`config.mk`:
```
export PLATFORM = asap7
export DESIGN_NAME = jtsdram_bank_fill
export DESIGN_NICKNAME = d
export VERILOG_FILES = /design/src/rtl/jtsdram_bank_fill.sv
export SDC_FILE = /design/constraint.sdc
export NUM_CORES = 1
export LEC_CHECK = 0
export BUFFER_PORTS_ARGS = -buffer_cell BUFx2_ASAP7_75t_R
export CAP_MARGIN = 40
export CORE_ASPECT_RATIO = 1.25
export CORE_MARGIN = 1
export CORE_UTILIZATION = 51
export CORNER = WC
export CTS_CLUSTER_SIZE = 25
export DETAILED_ROUTE_END_ITERATION = 12
export GPL_TIMING_DRIVEN = 0
export PLACE_DENSITY = 0.78
export SYNTH_ARGS = -nofsm -noshare
export SYNTH_HDL_FRONTEND = slang
export SYNTH_SLANG_ARGS = --single-unit
```
`constraint.sdc`:
```
# times in ps, capacitances in fF
create_clock -name clk -period 900 [get_ports clk]
set_input_delay 45 -clock clk [delete_from_list [all_inputs] [get_ports clk]]
set_output_delay 45 -clock clk [all_outputs]
set_load 2 [all_outputs]
```
`src/rtl/jtsdram_bank_fill.sv`:
```
// Bank fill stage: writes a per-pass LFSR pattern to every address of a bank, then starts the checker.
// Optional macro JTSDRAM_FILL_THROTTLE_EN inserts GAP idle cycles between consecutive writes.
module jtsdram_bank_fill #(
  parameter int unsigned AW   = 22,
  parameter logic [15:0] SEED = 16'h0001,
  parameter int unsigned GAP  = 4
) (
  input  logic          rst,
  input  logic          clk,
  input  logic          start,
  output logic [AW-1:0] addr,
  output logic          wr,
  output logic [31:0]   din,
  input  logic          ack,
  input  logic          rdy,
  output logic [15:0]   data_ref,
  output logic          check_start,
  output logic          done,
  output logic [7:0]    passes
);

  localparam logic [15:0] SEED_EFF = (SEED == 16'h0000) ? 16'h0001 : SEED;

  // GAP is a 16-bit idle-cycle count at most.
  if (GAP > 32'd65535) begin : g_gap_range
    $error("jtsdram_bank_fill: GAP out of range");
  end

`ifdef JTSDRAM_FILL_THROTTLE_EN
  typedef enum logic [1:0] {S_IDLE, S_REQ, S_WAIT, S_GAP} state_t;
  localparam int unsigned GW = (GAP > 1) ? $clog2(GAP) : 1;
  logic [GW-1:0] gap_cnt_q, gap_cnt_d;
`else
  typedef enum logic [1:0] {S_IDLE, S_REQ, S_WAIT} state_t;
`endif

  state_t        state_q, state_d;
  logic [AW-1:0] addr_q, addr_d;
  logic          wr_q, wr_d;
  logic [31:0]   din_q, din_d;
  logic [15:0]   ref_q, ref_d;
  logic          cs_q, cs_d;
  logic          done_q, done_d;
  logic [7:0]    passes_q, passes_d;

  function automatic logic [15:0] lfsr(input logic [15:0] r);
    return {1'b0, r[15:1]} ^ (r[0] ? 16'hB400 : 16'h0000);
  endfunction

  always_ff @(posedge clk or posedge rst) begin
    if (rst) begin
      state_q  <= S_IDLE;
      addr_q   <= '0;
      wr_q     <= 1'b0;
      din_q    <= 32'h0;
      ref_q    <= SEED_EFF;
      cs_q     <= 1'b0;
      done_q   <= 1'b1;
      passes_q <= 8'h00;
    end else begin
      state_q  <= state_d;
      addr_q   <= addr_d;
      wr_q     <= wr_d;
      din_q    <= din_d;
      ref_q    <= ref_d;
      cs_q     <= cs_d;
      done_q   <= done_d;
      passes_q <= passes_d;
    end
  end

`ifdef JTSDRAM_FILL_THROTTLE_EN
  always_ff @(posedge clk or posedge rst) begin
    if (rst) gap_cnt_q <= '0;
    else     gap_cnt_q <= gap_cnt_d;
  end
`endif

  always_comb begin
    state_d  = state_q;
    addr_d   = addr_q;
    wr_d     = wr_q;
    din_d    = din_q;
    ref_d    = ref_q;
    cs_d     = 1'b0;
    done_d   = done_q;
    passes_d = passes_q;
`ifdef JTSDRAM_FILL_THROTTLE_EN
    gap_cnt_d = gap_cnt_q;
`endif
    case (state_q)
      S_IDLE: begin
        if (start) begin
          ref_d   = lfsr(ref_q);
          din_d   = {2{lfsr(ref_q)}};
          addr_d  = '0;
          wr_d    = 1'b1;
          done_d  = 1'b0;
          state_d = S_REQ;
        end
      end
      // rdy is not meaningful until the request is accepted
      S_REQ: begin
        if (ack) begin
          wr_d    = 1'b0;
          state_d = S_WAIT;
        end
      end
      S_WAIT: begin
        if (rdy) begin
          if (&addr_q) begin
            done_d   = 1'b1;
            cs_d     = 1'b1;
            passes_d = passes_q + 8'd1;
            state_d  = S_IDLE;
          end else begin
            addr_d = addr_q + AW'(1);
`ifdef JTSDRAM_FILL_THROTTLE_EN
            if (GAP != 0) begin
              gap_cnt_d = GW'(GAP - 1);
              state_d   = S_GAP;
            end else begin
              wr_d    = 1'b1;
              state_d = S_REQ;
            end
`else
            wr_d    = 1'b1;
            state_d = S_REQ;
`endif
          end
        end
      end
`ifdef JTSDRAM_FILL_THROTTLE_EN
      // hold wr low for exactly GAP cycles
      S_GAP: begin
        if (gap_cnt_q == '0) begin
          wr_d    = 1'b1;
          state_d = S_REQ;
        end else begin
          gap_cnt_d = gap_cnt_q - GW'(1);
        end
      end
`endif
      default: state_d = S_IDLE;
    endcase
  end

  assign addr        = addr_q;
  assign wr          = wr_q;
  assign din         = din_q;
  assign data_ref    = ref_q;
  assign check_start = cs_q;
  assign done        = done_q;
  assign passes      = passes_q;

endmodule

```
==> results of run 1 <==
flip-flops by register name, indices dropped and copies added, names as in the netlist:
register and count:
data_ref 1, wr 1, addr 22, din 16, done 1, passes 8, state_q 2, check_start 1
worst max-delay path, stage by stage (launching register included):
cell,delay (ps)
DFFASRHQNx1,126
OR5x1,79
BUFx6f,37
OR3x1,47
BUFx6f,34
OAI21x1,50
BUFx2,71
AO21x1,35
OA21x2,31
routing by layer:
| metal | part of all wire, % | wire, um | vias up |
|---|---|---|---|
| M1 | - | - | 1222 |
| M2 | 35 | 290 | 1736 |
| M3 | 49 | 408 | 207 |
| M4 | 10 | 86 | 50 |
| M5 | 4.8 | 40 | 0 |
| M6 | 0 | 0 | 0 |
| M7 | 0 | 0 | - |
power by group:
part           switching (mW)  leakage (nW)  total (mW)  internal (mW)
combinational          0.0645           444       0.125         0.0603
clock                  0.0157          9.90      0.0248        0.00906
sequential            0.00763           119      0.0649         0.0572
cells by family (layout without fill, tap and decap cells):
| logic type | after synthesis | after routing | synth area share (%) |
|---|---|---|---|
| xor gates and xnor gates | 10 | 10 | 3.89 |
| and+or+nand+nor | 86 | 86 | 19.3 |
| AOI/OAI and AO/OA | 63 | 63 | 15.8 |
| DFF | 52 | 52 | 46.6 |
| buffers and inverters | 102 | 201 | 14.3 |
| other | 1 | 52 | 0.103 |
through the flow:
stage               instances  cell area [sq um]
global route              538               54.3
finish                    538               54.3
detailed placement        525               53.2
global placement          524               52.9
floorplan                 365               44.5
CTS                       538               54.3
worst min-delay path by stage:
stage	to	slack, ps	cells past startpoint
CTS	state_q[0]	5	4
detailed placement	passes[7]	80	2
finish	state_q[0]	7	4
global placement	din[16]	85	1
global route	state_q[0]	1	4
floorplan	state_q[0]	59	2
placed cells by master, fill, tap and decap left out:
master and instances:
OR4x2 6, OR5x1 4, AOI21x1 10, OR3x1 21, NOR2x1 13, OR2x4 3, OR2x2 5, AND4x1 1
NOR3x1 2, INVx3 1, OA211x2 1, XNOR2x1 3, TIEHIx1 52, XNOR2x2 7, BUFx16f 1, OR4x1 5
OA21x2 25, AND3x1 5, OR5x2 1, BUFx6f 2, AO21x1 13, BUFx2 139, INVx1 54, AOI211x1 1
BUFx8 1, AO32x1 5, DFFASRHQNx1 52, NAND2x1 16, BUFx3 2, BUFx4 1, OAI21x1 7, OA22x2 1
AND2x2 4
cell type report:
cell class	count	area share, %
sequential	52	36.3
multi-input combinational	159	30.4
timing repair buffer	91	12.7
buffer	47	6.69
inverter	55	4.48
tie	52	4.19
tap	74	3.97
clock buffer	8	1.26
==> impl_metrics.tcl, run 1 <==
set metrics [dict create \
    tightest_slew_ps 109 \
    nets 468 \
    cts-root-buf "BUFx2" \
    synth-seq-area-share_pct 46.6 \
    synth_top_area_share_pct 46.6 \
    grt-ovfl-total 0 \
    cts_hold_buf 5 \
    pin_count 86 \
    cts.sinks 52 \
    cp-startpoint "addr[1]" \
    start_kind "flip-flop" \
    drt_iter0_markers 73 \
    floorplan.initialDensity_pct 52.3 \
    use_m4_pct 2.95 \
    crit_arrival_ps 598 \
    viasPerCell 5.98 \
    remaining_drc_errors 0 \
    postCtsSetupBuffers 0 \
    grt_use_m2_pct 17.9 \
    area_growth_pct 28.3 \
    syn_area_sq_um 42.3 \
    min-delay-start "ack" \
    yosysTopAreaCell "DFFASRHQNx1" \
    syn_inst 314 \
    crit_fanout 10 \
    cts_buffer_depth 2 \
    gp_congestion 0.532 \
    cts_buffers 5 \
    total_power_uw 215 \
    drive_above_1_share_pct 43.1 \
    leakagePower_nw 573 \
    final_hold_viol_count 0 \
    required_ps 961 \
    max_slew_margin_pct 65.8 \
    ys_async_sr_fraction_pct 100 \
    endpoint_kind "flip-flop" \
    antenna_cells 0 \
    r2r_setup_slack_ps 363 \
    seq_area_sq_um 19.7 \
    path_clk_slew_ps 67 \
    detailedPlace.worstSlack_ps 376 \
    rr_worst_depth 8 \
    setup.worst_path.class "flip-flop to flip-flop" \
    drtAntennaViolNets 0 \
    r2r-start "addr[1]" \
    worstSetupEndpoint "addr[11]" \
    fp-row-count 37 \
    grtUsageTotal_pct 8.42 \
    min_period_over_period_pct 59.7 \
    power.density_mw_per_mm2 3960 \
    wl_um 825 \
    drt-pass1-iter-count 2 \
    cts_resized 0 \
    first_global_vias 3031 \
    routedWlPerCell_um 1.53 \
    setup_ws_ps 363 \
    die_area_sq_um 124 \
    htree_levels 2 \
    drv_slew 0 \
    clkLatencyLatePin_ps 87 \
    avgSynthCellArea_sq_um 0.135 \
    grt_max_degree 31 \
    cts_tree "built" \
    r2r-end "addr[11]" \
    hold_slack_ps 6.93 \
    yosys-top-cells-count "INVx1, DFFASRHQNx1, BUFx2" \
    grt_setup_unrepaired "no" \
    fin_setup_tns_ps 0 \
    grt_pass1_wl_um 1360 \
    synth_most_common_cell "INVx1" \
    period_needed_ps 537 \
    worst_hold_path_type "input pin to flip-flop" \
    top_usage_layer "M2" \
    synthDistinctLibCells 30 \
    io_buffers 85 \
    core_sq_um 80.9 \
    grtUsagem3_pct 17.2 \
    dieHeight_um 12.2 \
    yosysWarnings 1 \
    finalClockSkew_ps 10.6 \
    ys_top_cells_by_area "DFFASRHQNx1, BUFx2, OA21x2" \
    fmax_mhz 1860 \
    final_core_util_pct 67.1 \
    max_cap_viol_count 0 \
    vdd_drop_max_v 0.00106 \
    die_width_um 10.1 \
    status "complete, no violations" \
    dp.final_hpwl_um 649 \
    vias 3215 \
    num-fill-cells 433 \
    synth-seq-cells 52 \
    ys.flop_type "DFFASRHQNx1" \
    setup_violations 0 \
    multi_input_area_sq_um 16.5 \
]
No activity file was read; power rests on OpenSTA's default activity.
==> run 2: changes to the inputs <==
- CORE_UTILIZATION: 51 -> 49
- clock period: 900 -> 480 ps (I/O delays scaled with it)
==> run 2 against run 1 <==
Count of clock-buffer cells in the layout down 1. Sequential power up 86%. Combinational power up 100%. Clock power up 95%. Register-to-register slack worse by 360 ps. Highest routed layer unchanged. Design area up 5.2%. Total power up 96%.
==> impl_metrics.tcl, run 2 (same netlist as run 1, synthesis figures left out) <==
set metrics [dict create \
    status "complete, no violations" \
    first_global_vias 3198 \
    critPathTopFamily "simple AND/OR/NAND/NOR gates" \
    start_kind "flip-flop" \
    final_area_sq_um 57.1 \
    floorplan.initialDensity_pct 49.9 \
    cp-startpoint "addr[3]" \
    cts-root-buf "BUFx2" \
    die_width_um 10.3 \
    final_hold_viol_count 0 \
    remaining_drc_errors 0 \
    nets 499 \
    drive_above_1_share_pct 46.8 \
    routedWlPerCell_um 1.58 \
    crit_cells 6 \
    drt-pass1-iter-count 3 \
    cts.sinks 52 \
    cpMaxStageDelayCell "DFFASRHQNx1" \
    min_period_over_period_pct 100 \
    antenna_cells 0 \
    worstPathBufferInverterCount 1 \
    worstSetupEndpoint "passes[5]" \
    grt_max_degree 31 \
    pin_count 86 \
    hold_path_depth 5 \
    placed_cell_area_sq_um 53.4 \
    drv_slew 0 \
    grt_pass1_wl_um 1470 \
    finalClockSkew_ps 9.67 \
    fp-row-count 38 \
    setup.worst_path.class "flip-flop to flip-flop" \
    wl_um 901 \
    vias 3376 \
    final_cell_mix "BUFx2, INVx1, DFFASRHQNx1, TIEHIx1, OA21x2" \
    core_sq_um 84.8 \
    endpoint_kind "flip-flop" \
    final_core_util_pct 67.4 \
    crit_arrival_ps 540 \
    worst_hold_path_type "input pin to flip-flop" \
    num-fill-cells 467 \
    drt_iter0_markers 65 \
    die_area_sq_um 128 \
    grt_setup_unrepaired "yes" \
    io_buffers 85 \
    viasPerCell 5.92 \
    rr_worst_depth 6 \
    worst_path_most_repeated_cell "OR3x1" \
    dieHeight_um 12.4 \
    total_power_uw 421 \
    cts_buffers 5 \
    period_needed_ps 480 \
    cts_tree "built" \
    leakagePower_nw 626 \
    dp.final_hpwl_um 664 \
    tightest_slew_ps 115 \
    cts_buffer_depth 2 \
    power.density_mw_per_mm2 7380 \
    r2r_setup_slack_ps 0.06 \
    grt-ovfl-total 0 \
    drtAntennaViolNets 0 \
    max_cap_viol_count 0 \
    slowest_delay_ps 107 \
    path_clk_slew_ps 67 \
    max_slew_margin_pct 64.0 \
    htree_levels 2 \
    clkLatencyLatePin_ps 86 \
    crit_chain "OR5x1 -> BUFx6f -> OR3x1 -> OR4x2 -> OR3x1 -> XNOR2x2" \
    layout_commonest_cell "BUFx2" \
    crit_fanout 5 \
    r2r-end "passes[5]" \
    largest_reg_flops 22 \
    r2r-start "addr[3]" \
    setup_violations 0 \
    fmax_mhz 2080 \
    gp_congestion 0.533 \
    area_growth_pct 35.0 \
    grtUsageTotal_pct 8.73 \
    vdd_drop_max_v 0.00203 \
    required_ps 540 \
]
run 2: worst min-delay path by stage:
stage | startpoint | endpoint | slack (ps)
after floorplan | ack | state_q[0] | 38
after global placement | ack | state_q[0] | 67
after detailed placement | rst | passes[3] | 59
after CTS | rst | passes[3] | 0.1
after global routing | rdy | state_q[1] | 13
final | rdy | state_q[1] | 19
run 2: power breakdown:
group	internal [mW]	switching (mW)
sequential	0.107	0.0136
combinational	0.124	0.127
clock	0.0194	0.0290
total	0.251	0.170
run 2: final cells by class:
type	count	area [sq um]	share of cell area [%]
Clock buffer	7	0.714	1.25
Sequential cell	52	19.7	34.5
Tap cell	76	2.22	3.88
Multi-Input combinational cell	159	16.6	29.1
Tie cell	52	2.27	3.98
Timing Repair Buffer	124	9.36	16.4
Inverter	55	2.43	4.26
Buffer	45	3.76	6.59
run 2: per-stage QoR:
step	cells	hold WS, ps	worst slack, ps	setup TNS, ps
2_1_floorplan	365	38.1	-16.8	-54.0
3_3_place_gp	526	66.8	-33.9	-489
3_5_place_dp	527	59.4	-37.3	-529
4_1_cts	560	0.102	-19.7	-73.7
5_1_grt	570	13.4	-8.18	-36.4
6_report	570	19.3	0.0597	0
run 2: timing repair:
| item | 4_1_cts | 5_1_grt |
|---|---|---|
| setup buffers | 19 | 9 |
| gates cloned | 0 | 0 |
| pin swaps | 8 | 15 |
| endpoints found under the hold margin | 25 | 12 |
| endpoints found under the setup margin | 26 | 23 |
| hold buffers | 7 | 3 |
| gates resized for setup | 1 | 4 |
run 2: tightest hold or removal path, delay by kind of cell:
| kind | cells | cell delay [ps] |
|---|---|---|
| buffers and inverters | 3 | 68 |
| AOI/OAI and AO/OA | 1 | 32 |
| and+or+nand+nor | 1 | 17 |
run 2: metal layers:
| layer | routed length (um) | track usage (%) | vias to the layer above |
|---|---|---|---|
| M1 | - | - | 1284 |
| M2 | 322 | 18.8 | 1819 |
| M3 | 456 | 18.5 | 223 |
| M4 | 82 | 2.61 | 50 |
| M5 | 39 | 2.85 | 0 |
| M6 | 0 | 0 | 0 |
| M7 | 0 | 0 | - |
